==> src/rtl/cpu_param_if.sv <==
// Instruction/result handshake bundle between a sequencer and cpu_param.
// The bus owner (master) supplies instructions; the CPU (slave) returns results and status.
interface cpu_param_if #(
  parameter int DATA_W = 16
);
  logic              s;
  logic              load;
  logic [15:0]       in;
  logic [DATA_W-1:0] out;
  logic              N;
  logic              V;
  logic              Z;
  logic              w;
  logic              err;

  modport master (output s, load, in, input out, N, V, Z, w, err);
  modport slave  (input s, load, in, output out, N, V, Z, w, err);
endinterface

==> src/rtl/cpu_param.sv <==
// Parametrised multicycle CPU: one 16-bit instruction per start pulse over eight
// DATA_W-bit registers, with status flags and a sticky undefined-opcode flag.
//
// state       | meaning
// S_WAIT      | idle, w=1, waiting for s
// S_DECODE    | latch instruction fields, classify opcode
// S_LOAD_A    | A <= R[Rn]
// S_LOAD_B    | B <= R[Rm]
// S_EXEC      | C <= ALU result, status update
// S_WRITE     | R[Rd] <= C
// S_WRITE_IMM | R[Rn] <= sext(imm8)
module cpu_param #(
  parameter int DATA_W = 16
) (
  input  logic        clk,
  input  logic        reset,
  cpu_param_if.slave  bus
);

  localparam int MSB = DATA_W - 1;

  typedef enum logic [2:0] {
    S_WAIT,
    S_DECODE,
    S_LOAD_A,
    S_LOAD_B,
    S_EXEC,
    S_WRITE,
    S_WRITE_IMM
  } state_e;

  typedef enum logic [2:0] {
    K_UNDEF,
    K_MOVI,
    K_MOVR,
    K_ADD,
    K_CMP,
    K_AND,
    K_MVN
  } klass_e;

  function automatic klass_e classify(input logic [15:0] iw);
    klass_e k;
    k = K_UNDEF;
    case (iw[15:11])
      5'b110_10: k = K_MOVI;
      5'b110_00: k = K_MOVR;
      5'b101_00: k = K_ADD;
      5'b101_01: k = K_CMP;
      5'b101_10: k = K_AND;
      5'b101_11: k = K_MVN;
      default:   k = K_UNDEF;
    endcase
    return k;
  endfunction

  state_e            state_q, state_d;
  logic [15:0]       ir_q, ir_d;
  logic [15:0]       cur_q, cur_d;
  logic [DATA_W-1:0] r_q [8];
  logic [DATA_W-1:0] r_d [8];
  logic [DATA_W-1:0] a_q, a_d;
  logic [DATA_W-1:0] b_q, b_d;
  logic [DATA_W-1:0] c_q, c_d;
  logic              n_q, n_d;
  logic              v_q, v_d;
  logic              z_q, z_d;
  logic              err_q, err_d;

  // Fields of the executing instruction come from cur_q, frozen at DECODE,
  // so a load into IR mid-instruction cannot disturb it.
  logic [2:0]        rn, rd, rm;
  logic [1:0]        sh;
  logic [DATA_W-1:0] imm_sext;
  klass_e            cls_cur;

  assign rn       = cur_q[10:8];
  assign rd       = cur_q[7:5];
  assign sh       = cur_q[4:3];
  assign rm       = cur_q[2:0];
  assign imm_sext = DATA_W'($signed(cur_q[7:0]));
  assign cls_cur  = classify(cur_q);

  logic [DATA_W-1:0] b_sh;
  logic [DATA_W-1:0] alu_res;
  logic              alu_v;
  logic              alu_upd;

  always_comb begin
    b_sh = b_q;
    case (sh)
      2'b01:   b_sh = {b_q[MSB-1:0], 1'b0};
      2'b10:   b_sh = {1'b0, b_q[MSB:1]};
      2'b11:   b_sh = {b_q[MSB], b_q[MSB:1]};
      default: b_sh = b_q;
    endcase
  end

  always_comb begin
    alu_res = b_sh;
    alu_v   = 1'b0;
    alu_upd = 1'b1;
    case (cls_cur)
      K_ADD: begin
        alu_res = a_q + b_sh;
        alu_v   = (a_q[MSB] == b_sh[MSB]) && (alu_res[MSB] != a_q[MSB]);
      end
      K_CMP: begin
        alu_res = a_q - b_sh;
        alu_v   = (a_q[MSB] != b_sh[MSB]) && (alu_res[MSB] != a_q[MSB]);
      end
      K_AND:   alu_res = a_q & b_sh;
      K_MVN:   alu_res = ~b_sh;
      default: begin
        alu_res = b_sh;
        alu_upd = 1'b0;
      end
    endcase
  end

  always_comb begin
    state_d = state_q;
    ir_d    = bus.load ? bus.in : ir_q;
    cur_d   = cur_q;
    a_d     = a_q;
    b_d     = b_q;
    c_d     = c_q;
    n_d     = n_q;
    v_d     = v_q;
    z_d     = z_q;
    err_d   = err_q;
    r_d     = r_q;

    case (state_q)
      S_WAIT: begin
        if (bus.s) state_d = S_DECODE;
      end
      S_DECODE: begin
        cur_d = ir_q;
        case (classify(ir_q))
          K_MOVI:             state_d = S_WRITE_IMM;
          K_ADD, K_CMP, K_AND: state_d = S_LOAD_A;
          K_MOVR, K_MVN:      state_d = S_LOAD_B;
          default: begin
            state_d = S_WAIT;
            err_d   = 1'b1;
          end
        endcase
      end
      S_LOAD_A: begin
        a_d     = r_q[rn];
        state_d = S_LOAD_B;
      end
      S_LOAD_B: begin
        b_d     = r_q[rm];
        state_d = S_EXEC;
      end
      S_EXEC: begin
        c_d = alu_res;
        if (alu_upd) begin
          n_d = alu_res[MSB];
          z_d = (alu_res == '0);
          v_d = alu_v;
        end
        state_d = (cls_cur == K_CMP) ? S_WAIT : S_WRITE;
      end
      S_WRITE: begin
        r_d[rd] = c_q;
        state_d = S_WAIT;
      end
      S_WRITE_IMM: begin
        r_d[rn] = imm_sext;
        state_d = S_WAIT;
      end
      default: state_d = S_WAIT;
    endcase
  end

  always_ff @(posedge clk) begin
    if (reset) begin
      state_q <= S_WAIT;
      ir_q    <= '0;
      cur_q   <= '0;
      a_q     <= '0;
      b_q     <= '0;
      c_q     <= '0;
      n_q     <= 1'b0;
      v_q     <= 1'b0;
      z_q     <= 1'b0;
      err_q   <= 1'b0;
      for (int i = 0; i < 8; i++) r_q[i] <= '0;
    end else begin
      state_q <= state_d;
      ir_q    <= ir_d;
      cur_q   <= cur_d;
      a_q     <= a_d;
      b_q     <= b_d;
      c_q     <= c_d;
      n_q     <= n_d;
      v_q     <= v_d;
      z_q     <= z_d;
      err_q   <= err_d;
      for (int i = 0; i < 8; i++) r_q[i] <= r_d[i];
    end
  end

  assign bus.out = c_q;
  assign bus.N   = n_q;
  assign bus.V   = v_q;
  assign bus.Z   = z_q;
  assign bus.w   = (state_q == S_WAIT);
  assign bus.err = err_q;

endmodule

==> src/flat_wrapper.sv <==
// flat-port wrapper written by rule: the top's interface ports become plain ports
module cpu_param_flat 
#(
  parameter int DATA_W = 16
)
  (clk, reset, bus_s, bus_load, bus_in, bus_out, bus_N, bus_V, bus_Z, bus_w, bus_err);
  cpu_param_if #(.DATA_W(DATA_W)) bus_i ();
  input  logic clk;
  input  logic reset;
  input wire logic [$bits(bus_i.s)-1:0] bus_s;
  input wire logic [$bits(bus_i.load)-1:0] bus_load;
  input wire logic [$bits(bus_i.in)-1:0] bus_in;
  output wire logic [$bits(bus_i.out)-1:0] bus_out;
  output wire logic [$bits(bus_i.N)-1:0] bus_N;
  output wire logic [$bits(bus_i.V)-1:0] bus_V;
  output wire logic [$bits(bus_i.Z)-1:0] bus_Z;
  output wire logic [$bits(bus_i.w)-1:0] bus_w;
  output wire logic [$bits(bus_i.err)-1:0] bus_err;
  assign bus_i.s = bus_s;
  assign bus_i.load = bus_load;
  assign bus_i.in = bus_in;
  assign bus_out = bus_i.out;
  assign bus_N = bus_i.N;
  assign bus_V = bus_i.V;
  assign bus_Z = bus_i.Z;
  assign bus_w = bus_i.w;
  assign bus_err = bus_i.err;
  cpu_param #(.DATA_W(DATA_W)) u_core (.clk(clk), .reset(reset), .bus(bus_i));
endmodule
==> config.mk <==
export PLATFORM = asap7
export DESIGN_NAME = cpu_param_flat
export DESIGN_NICKNAME = d
export VERILOG_FILES = /design/src/rtl/cpu_param_if.sv /design/src/rtl/cpu_param.sv /design/src/flat_wrapper.sv
export SDC_FILE = /design/constraint.sdc
export NUM_CORES = 1
export LEC_CHECK = 0
export BUFFER_PORTS_ARGS = -buffer_cell BUFx2_ASAP7_75t_R
export CORE_MARGIN = 2
export CORE_UTILIZATION = 55
export CORNER = TC
export DETAILED_ROUTE_END_ITERATION = 6
export PLACE_DENSITY_LB_ADDON = 0.1
export SLEW_MARGIN = 25
export SYNTH_ARGS = -nofsm -noshare
export SYNTH_HDL_FRONTEND = slang
export SYNTH_SLANG_ARGS = --single-unit
==> constraint.sdc <==
# times in ps, capacitances in fF
create_clock -name clk -period 572 [get_ports clk]
set_input_delay 28.6 -clock clk [delete_from_list [all_inputs] [get_ports clk]]
set_output_delay 28.6 -clock clk [all_outputs]
set_load 10 [all_outputs]
==> results of run 1 <==
==> critical path: cells and delay by family, from the launching register on <==
family                   cells  cell delay, ps
AND/OR/NAND/NOR              5             162
adder cells (fa/ha/maj)      1              21
XOR/XNOR                     1              28
flip-flops                   1              63
AO/OA/AOI/OAI                8             246
buffers and inverters        1              14
==> stage by stage <==
| stage | total power [mW] | hold slack [ps] |
|---|---|---|
| 6_report | 1.11 | 6.76 |
| 2_1_floorplan | 0.663 | 47.7 |
| 5_1_grt | 1.13 | 0.598 |
| 3_5_place_dp | 0.683 | 64.2 |
| 3_3_place_gp | 0.681 | 64.0 |
| 4_1_cts | 1.10 | 1.82 |
==> state kept, by name, summed over array words and instances, names as in the netlist <==
name            flops
u_core.ir_q        16
u_core.state_q      3
u_core.r_q        128
u_core.cur_q       16
u_core.bus.err      1
u_core.bus.out     16
u_core.b_q         16
u_core.bus.N        1
u_core.a_q         16
u_core.bus.Z        1
u_core.bus.V        1
==> power breakdown <==
part | switching [mW] | leakage (nW) | internal [mW]
sequential | 0.0106 | 47.5 | 0.454
combinational | 0.119 | 173 | 0.0935
clock | 0.178 | 10.6 | 0.250
total | 0.307 | 231 | 0.798
==> per-layer routing <==
metal  wire, um  global-route usage  vias up
M6            0                   0        0
M1            -                   -     6633
M3         2770               0.230     1216
M7            0                   0        -
M2         2190               0.269     9800
M5           88              0.0140        0
M4          580              0.0195      108
==> what timing repair did <==
action / CTS / global route
resized for setup: 0 / 0
endpoints found under the hold margin: 19 / 2
setup endpoints to repair: 0 / 0
hold buffers: 51 / 2
==> area by class of cell <==
type / count / area (um^2)
clock buffers: 46 / 7.42
well taps: 148 / 4.32
inverters: 201 / 8.91
repair buffers: 143 / 12.0
flip-flops and latches: 215 / 62.8
multi-input cells: 1252 / 140
fillers: 2157 / 168
clock inverters: 5 / 0.423
==> worst paths after layout <==
check	slack, ps	cells after the start	to	startpoint
setup / recovery	20	16	u_core.bus.Z$_SDFFE_PP0P_	u_core.cur_q[3]$_SDFFE_PP0P_
setup reg to reg	20	16	u_core.bus.Z$_SDFFE_PP0P_	u_core.cur_q[3]$_SDFFE_PP0P_
hold / removal	7	4	u_core.ir_q[0]$_SDFFE_PP0P_	bus_load
hold reg to reg	66	1	u_core.cur_q[12]$_SDFFE_PP0P_	u_core.ir_q[12]$_SDFFE_PP0P_
==> placed cells by master (no fill, tap or decap), drive strengths merged <==
master | synthesis | layout
AO22 | 6 | 6
FA | 2 | 2
AND2 | 74 | 74
NAND3 | 2 | 2
OR4 | 8 | 8
AO31 | 3 | 3
OR2 | 39 | 39
INV | 201 | 206
XNOR2 | 30 | 30
XOR2 | 3 | 3
AO222 | 1 | 1
MAJ | 14 | 14
OA211 | 217 | 217
OR3 | 137 | 137
AND3 | 21 | 21
AO211 | 11 | 11
AOI211 | 27 | 27
NAND2 | 201 | 201
OAI22 | 38 | 38
AND5 | 4 | 4
AOI21 | 15 | 15
OA22 | 63 | 63
AOI22 | 6 | 6
BUF | 177 | 189
AND4 | 8 | 8
AO221 | 82 | 82
OA33 | 9 | 9
OA222 | 3 | 3
NOR2 | 58 | 58
OR5 | 1 | 1
OAI21 | 26 | 26
OA31 | 2 | 2
OA21 | 58 | 58
AOI221 | 6 | 6
NOR3 | 3 | 3
AO32 | 8 | 8
DFFHQN | 215 | 215
AO21 | 66 | 66
==> kinds of logic after synthesis <==
logic type	count (synthesis)	share of synthesized area
AND/OR/NAND/NOR	556	0.220
XOR/XNOR	33	0.0237
flip-flops	215	0.278
buffers and inverters	378	0.102
adder cells (fa/ha/maj)	16	0.0101
AO/OA/AOI/OAI	647	0.367
==> run summary, run 1 <==
CTS buffer count: 28
Routability cong.: 0.627
Die width: 24.3 um
Startpoint types: flip-flop
Leakage: 231 nW
DIE AREA: 588 um^2
Final clock skew: 8.43 ps
Cell variety after synth: 52
Vias per inst: 8.83
Port bufs: 40
Antenna Nets Post-Route: 0
I/O Pins: 41
Fin. max-slew vios: 0
Die height: 24.3 um
Layout Utilization: 0.584
Antenna diodes: 0
Wire per inst: 2.80 um
Initial core utilization: 0.559
H-tree depth: 1
Worst Tran Pin Value: 207 ps
Layout area overhead: 4.51%
Fin crit share: 0.965
Root buf cell: BUFx4
Overflow after GRT: 0
Post-synth top flop: DFFHQNx1
Top post-synthesis cells by area: DFFHQNx1, OA211x2, NAND2x1
Worst path slowest cell: DFFHQNx1
Post-synth ARST share: 0
Yosys top cell by area: DFFHQNx1
Cell Rows: 74
Register area share after synthesis: 0.278
Layout Cell Area excl Fill: 236 um^2
First-pass DRT Iterations: 4
Clock sink count: 215
Max-Cap Viols: 0
Core box area: 404 um^2
Pwr dens: 4690 nW/um^2
Residual DRC: 0
Worst-skew pair later-pin latency: 104 ps
Number of global-route vias before repair: 15300
Placed cell count: 1902
Crit-path cells: NAND2x1, OA211x2, OR2x2, INVx3, FAx1, AND2x2, OA211x2, OA22x2, AO211x2, OA211x2, OA22x2, XNOR2x2, AOI221x1, AND5x1, AND5x1, AO31x2
Synthesized area: 226 um^2
TritonCTS clock tree: built
Max transition margin: 0.352
Unrepaired setup endpoints after global routing: false
Post-route setup slack: 20.0 ps
Final critical-path required period: 552 ps
Post-synthesis register bit count: 215
Global router's overall resource usage: 0.110
VDD IR max: 0.00166 V
WP data arrival: 639 ps
Kind of critical path: reg2reg
Setup_tns: 0 ps
Worst hold path type: in2reg
CP Max Fanout: 3
Clk slew on worst S/H paths: 15 ps
Via count: 17800
Largest net degree at the start of global routing: 96
Synthesized instance count: 1845
First-pass GRT wire length: 8490 um
Share of layout cells above drive strength 1: 0.390
Most used cell, CP: OA211x2
Clk buf depth: 3
Iter 0 DRT Violations: 579
Post-Place Setup Slack: 23.1 ps
Status: finished clean
Final Non-Filler Cells: 2010
Syn Nets: 1867
Final nets: 1863
Setup violators final: 0
Yosys top cell area share: 0.278
Synth warn: 1
Final Hold Fails: 0
Post-CTS Setup Inserts: 0
CP Data Required Time: 659 ps
Synth top cells by count: OA211x2, DFFHQNx1, NAND2x1
Syn_area_per_cell: 0.122 um^2
Routed wire length: 5630 um
Hpwl dp: 4110 um
Fmax: 1810 MHz
Count leader, synth: OA211x2
Crit path largest cell delay: 63 ps
Area after DPL: 223 um^2
Crit. End Element: flip-flop
Power figures use the tool's default switching activity.
==> inputs of run 2 (changes only) <==
--- a/config.mk
+++ b/config.mk
@@ -6,10 +6,13 @@
 export NUM_CORES = 1
 export LEC_CHECK = 0
 export BUFFER_PORTS_ARGS = -buffer_cell BUFx2_ASAP7_75t_R
+export CELL_PAD_IN_SITES_DETAIL_PLACEMENT = 0
+export CELL_PAD_IN_SITES_GLOBAL_PLACEMENT = 1
 export CORE_MARGIN = 2
-export CORE_UTILIZATION = 55
+export CORE_UTILIZATION = 46
 export CORNER = TC
 export DETAILED_ROUTE_END_ITERATION = 6
+export HOLD_SLACK_MARGIN = 12.0
 export PLACE_DENSITY_LB_ADDON = 0.1
 export SLEW_MARGIN = 25
 export SYNTH_ARGS = -nofsm -noshare
==> run summary, run 2 (synthesized netlist as in run 1, its figures left out) <==
Fin crit share: 0.962
Post-route setup slack: 21.7 ps
WP data arrival: 620 ps
Routability cong.: 0.603
RR Endpoint: u_core.bus.Z$_SDFFE_PP0P_
Reg area: 62.8 um^2
Reg power frac: 0.442
VDD IR max: 0.00417 V
Initial core utilization: 0.467
Hpwl dp: 4500 um
Setup_tns: 0 ps
TritonCTS clock tree: built
H-tree depth: 1
Number of global-route vias before repair: 15200
Pwr dens: 4460 nW/um^2
Antenna diodes: 0
R2r setup slk: 22 ps
Final clock skew: 8.95 ps
Setup crit start: u_core.cur_q[3]$_SDFFE_PP0P_
Final critical-path required period: 550 ps
Clk slew on worst S/H paths: 16 ps
I/O Pins: 41
Root buf cell: BUFx8
Startpoint types: flip-flop
Switching Fraction: 0.293
Antenna Nets Post-Route: 0
Worst-skew pair later-pin latency: 87 ps
Cts hold-fix bufs: 51
Die width: 26.1 um
Reg2Reg Depth: 16
Port bufs: 40
Share of layout cells above drive strength 1: 0.383
Final nets: 1854
Internal: 0.741 mW
Worst Tran Pin Value: 213 ps
Core box area: 483 um^2
Cell Rows: 81
Clock network fraction of total power: 0.347
Overflow after GRT: 0
Clk buf depth: 3
Sw Pwr: 0.307 mW
Via count: 18000
Critical Path Sink: u_core.bus.Z$_SDFFE_PP0P_
Leakage: 231 nW
Area of the multi-input gates: 140 um^2
Hold_ws: 18.1 ps
Max transition margin: 0.334
Routed wire length: 6460 um
CTS buffer count: 15
Post-CTS resize count: 0
Max FFs per register: 128
Residual DRC: 0
Vias per inst: 8.99
Crit. End Element: flip-flop
Setup violators final: 0
Kind of critical path: reg2reg
DIE AREA: 684 um^2
Most common cell after layout, fill and taps aside: OA211x2
CP Max Fanout: 3
Iter 0 DRT Violations: 528
First-pass GRT wire length: 9300 um
Unrepaired setup endpoints after global routing: false
Biggest register: u_core.r_q
Final Hold Fails: 0
Worst hold path type: in2reg
Fill count: 2579
Reg2reg start: u_core.cur_q[3]$_SDFFE_PP0P_
First-pass DRT Iterations: 4
Global router's overall resource usage: 0.109
Wire per inst: 3.23 um
Fin. max-slew vios: 0
Max-Cap Viols: 0
Status: finished clean
Post-CTS Setup Inserts: 0
Post-Place Setup Slack: 21.8 ps
Largest net degree at the start of global routing: 117
Comb power frac: 0.211
Fmax: 1820 MHz
CP Data Required Time: 641 ps
Die height: 26.1 um
Clock sink count: 215
Most frequent cells in the layout: OA211x2, DFFHQNx1, NAND2x1, INVx1, OR3x1
Layout area overhead: 4.10%
## run 2: cell count changes in the layout (fill, tap and decap cells not counted), sizes merged
cell and delta:
BUF -19, INV -2
## run 2: area by class of cell
cell class / instances / share of cell area
clock buffers: 23 / 0.0224
multi-input cells: 1252 / 0.596
inverters: 201 / 0.0379
repair buffers: 147 / 0.0548
flip-flops and latches: 215 / 0.267
clock inverters: 3 / 0.00143
well taps: 162 / 0.0201
## run 2: routing by layer
metal  GRT usage  routed length, um
M2         0.268               2630
M3         0.221               3100
M4        0.0206                576
M5        0.0189                155
M6             0                  0
M7      0.000329                  1
## run 2: per-stage QoR
step           area (um^2)  power (mW)  cells  utilization
2_1_floorplan          226       0.663   1845            -
3_3_place_gp           224       0.687   1921        0.464
3_5_place_dp           224       0.688   1923        0.465
4_1_cts                234        1.05   2000        0.484
5_1_grt                235        1.07   2003        0.486
6_report               235        1.05   2003        0.486
## run 2: worst max-delay path: stages (launching register included)
cell      delay, ps
DFFHQNx1         62
NAND2x1          14
OA211x2          42
OR2x2            31
INVx3            14
FAx1             22
AND2x2           28
OA211x2          37
OA22x2           27
AO211x2          29
OA211x2          35
OA22x2           32
XNOR2x2          27
AOI221x1         22
AND5x1           48
AND5x1           40
AO31x2           22
## run 2: how the worst min path moves through the flow
stage / from / to / slack, ps / cells after the start
after CTS: reset / u_core.r_q[22]$_SDFFE_PP0P_ / 16 / 4
after floorplan: bus_in[0] / u_core.ir_q[0]$_SDFFE_PP0P_ / 48 / 1
after global routing: bus_s / u_core.state_q[1]$_SDFFE_PP0P_ / 15 / 6
after global placement: bus_in[2] / u_core.ir_q[2]$_SDFFE_PP0P_ / 64 / 2
final: reset / u_core.r_q[22]$_SDFFE_PP0P_ / 18 / 4
after detailed placement: bus_in[7] / u_core.ir_q[7]$_SDFFE_PP0P_ / 64 / 2
## run 2: power groups by stage
stage | combinational [mW] | sequential [mW] | clock, mW
floorplan | 0.189 | 0.474 | 0
global placement | 0.209 | 0.478 | 0
detailed placement | 0.210 | 0.478 | 0
CTS | 0.217 | 0.464 | 0.365
global route | 0.229 | 0.463 | 0.378
finish | 0.221 | 0.464 | 0.363
==> inputs of run 3 (changes only) <==
--- a/config.mk
+++ b/config.mk
@@ -5,12 +5,14 @@
 export SDC_FILE = /design/constraint.sdc
 export NUM_CORES = 1
 export LEC_CHECK = 0
+export ABC_AREA = 1
 export BUFFER_PORTS_ARGS = -buffer_cell BUFx2_ASAP7_75t_R
 export CELL_PAD_IN_SITES_DETAIL_PLACEMENT = 0
 export CELL_PAD_IN_SITES_GLOBAL_PLACEMENT = 1
 export CORE_MARGIN = 2
-export CORE_UTILIZATION = 46
+export CORE_UTILIZATION = 45
 export CORNER = TC
+export CTS_CLUSTER_SIZE = 12
 export DETAILED_ROUTE_END_ITERATION = 6
 export HOLD_SLACK_MARGIN = 12.0
 export PLACE_DENSITY_LB_ADDON = 0.1
==> run summary, run 3 <==
Reg2reg start: u_core.cur_q[4]$_SDFFE_PP0P_
Share of layout cells above drive strength 1: 0.283
Most frequent cells in the layout: INVx1, AO21x1, DFFHQNx1, OA21x2, AOI21x1
Worst hold path type: in2reg
Cell Rows: 81
Comb power frac: 0.155
Synth top cells by count: INVx1, AO21x1, DFFHQNx1
Final critical-path required period: 528 ps
TritonCTS clock tree: built
Fmax: 1890 MHz
Critical Path Sink: u_core.bus.Z$_SDFFE_PP0P_
Initial core utilization: 0.457
Routed wire length: 6020 um
Vias per inst: 8.31
First-pass GRT wire length: 9020 um
Status: finished clean
Synth warn: 1
Adder-Cell Fraction of Synth Area: 0.00363
Number of global-route vias before repair: 15400
Placed cell count: 2007
Die width: 26.2 um
VDD IR max: 0.00371 V
DIE AREA: 684 um^2
Post-synth ARST share: 0
Worst Tran Pin Value: 233 ps
Clock network fraction of total power: 0.403
CP Max Fanout: 14
Register area share after synthesis: 0.284
R2r setup slk: 44 ps
H-tree depth: 1
Overflow after GRT: 0
Port bufs: 40
Most common cell after layout, fill and taps aside: INVx1
Unrepaired setup endpoints after global routing: false
Yosys top cell by area: DFFHQNx1
Residual DRC: 0
Post-CTS resize count: 0
CP Data Required Time: 637 ps
Synthesized instance count: 1875
Internal: 0.769 mW
Setup_tns: 0 ps
Routability cong.: 0.565
Fin crit share: 0.923
Worst-skew pair later-pin latency: 89 ps
Largest net degree at the start of global routing: 78
Fin. max-slew vios: 0
Reg2Reg Depth: 17
Root buf cell: BUFx8
Antenna Nets Post-Route: 0
Syn_area_per_cell: 0.118 um^2
Syn Nets: 1897
Kind of critical path: reg2reg
WP data arrival: 593 ps
Final clock skew: 8.98 ps
Layout area overhead: 6.55%
Pwr dens: 4480 nW/um^2
Sw Pwr: 0.285 mW
Leakage: 236 nW
Reg power frac: 0.442
Max-Cap Viols: 0
Synthesized area: 221 um^2
Switching Fraction: 0.270
Cell variety after synth: 38
WL M2: 2480 um
Max transition margin: 0.272
Count leader, synth: INVx1
Wire per inst: 2.87 um
Final nets: 1953
Compound-Gate Fraction of Synth Area: 0.450
Antenna diodes: 0
Clock sink count: 215
Simple logic cell fraction of the synthesized area: 0.160
First-pass DRT Iterations: 4
Core box area: 483 um^2
Hpwl dp: 4500 um
Final Hold Fails: 0
I/O Pins: 41
Top post-synthesis cells by area: DFFHQNx1, AO21x1, OA21x2
CTS buffer count: 21
M4 wire len: 416 um
Largest family of logic cells by synthesized area: compound AO/OA/AOI/OAI gates
Yosys top cell area share: 0.284
Clk buf depth: 3
Biggest register: u_core.r_q
Iter 0 DRT Violations: 480
Clk slew on worst S/H paths: 13 ps
Via count: 17500
Setup crit start: u_core.cur_q[4]$_SDFFE_PP0P_
Post-synth top flop: DFFHQNx1
Max FFs per register: 128
RR Endpoint: u_core.bus.Z$_SDFFE_PP0P_
DR WL M3: 3040 um
Global router's overall resource usage: 0.104
Fill count: 2600
Crit. End Element: flip-flop
XOR/XNOR Fraction of Synth Area: 0.0109
Die height: 26.2 um
Startpoint types: flip-flop
Setup violators final: 0
Final Non-Filler Cells: 2100
Post-synthesis register bit count: 215
==> run 3: power groups by stage <==
| stage | logic, mW | registers, mW | clock network (mW) |
|---|---|---|---|
| after floorplan | 0.136 | 0.475 | 0 |
| after global placement | 0.155 | 0.477 | 0 |
| after detailed placement | 0.155 | 0.477 | 0 |
| after CTS | 0.163 | 0.466 | 0.427 |
| after global routing | 0.171 | 0.465 | 0.442 |
| final | 0.164 | 0.466 | 0.425 |
==> run 3: layer usage <==
layer / share of wire / vias up / track usage
M3: 0.50 / 869 / 0.222
M2: 0.41 / 9845 / 0.249
M7: 0 / - / 0
M5: 0.015 / 3 / 0.0130
M4: 0.069 / 77 / 0.0141
M6: 0 / 0 / 0
M1: - / 6658 / -
==> run 3: logic make-up after synthesis <==
logic type	Yosys count
compound gates	892
fa+ha+maj	5
xor+xnor	15
flops	215
simple gates	369
buf+inv	379
==> run 3: cell type report <==
class / count / area [um^2] / share of cell area
Tap cell: 162 / 4.72 / 0.0201
Timing Repair Buffer: 141 / 10.9 / 0.0463
Clock buffer: 30 / 6.95 / 0.0295
Multi-Input combinational cell: 1281 / 138 / 0.587
Sequential cell: 215 / 62.7 / 0.266
Inverter: 271 / 12.1 / 0.0512
==> run 3: worst min path at each step <==
stage | endpoint | slack, ps | cells after the start | start
after floorplan | u_core.ir_q[0]$_SDFFE_PP0P_ | 39 | 1 | bus_in[0]
after CTS | u_core.ir_q[10]$_SDFFE_PP0P_ | 12 | 5 | bus_in[10]
after detailed placement | u_core.r_q[9]$_SDFFE_PP0P_ | 53 | 1 | u_core.r_q[9]$_SDFFE_PP0P_
final | u_core.ir_q[1]$_SDFFE_PP0P_ | 16 | 5 | bus_in[1]
after global placement | u_core.r_q[9]$_SDFFE_PP0P_ | 52 | 1 | u_core.r_q[9]$_SDFFE_PP0P_
after global routing | u_core.ir_q[9]$_SDFFE_PP0P_ | 12 | 5 | bus_in[9]
==> run 3: repair_timing <==
item / in CTS / in global routing
hold endpoints to repair: 17 / 0
hold buffers: 63 / 0
setup buffers: 0 / 0
==> run 3: worst max-delay path, stage by stage, from the launching register on <==
cell,delay (ps)
DFFHQNx1,95
NAND2x2,33
BUFx3,42
NOR2x1,39
INVx2,20
NAND3x1,19
NAND2x1,40
NOR2x1,31
NAND2x1,26
AOI21x1,15
OAI21x1,21
AND2x2,26
OAI21x1,10
NOR2x1,18
AOI21x1,18
NOR2x1,18
NAND3x1,12
AOI21x1,12
==> run 3: through the flow <==
stage	util	cell area [um^2]	power, mW	hold WS [ps]	setup slack [ps]
3_3_place_gp	0.464	224	0.632	52.4	65.6
3_5_place_dp	0.464	224	0.633	53.2	59.6
2_1_floorplan	-	221	0.611	39.3	114
6_report	0.487	235	1.05	15.8	44.1
5_1_grt	0.487	235	1.08	12.0	24.0
4_1_cts	0.487	235	1.06	12.0	51.1
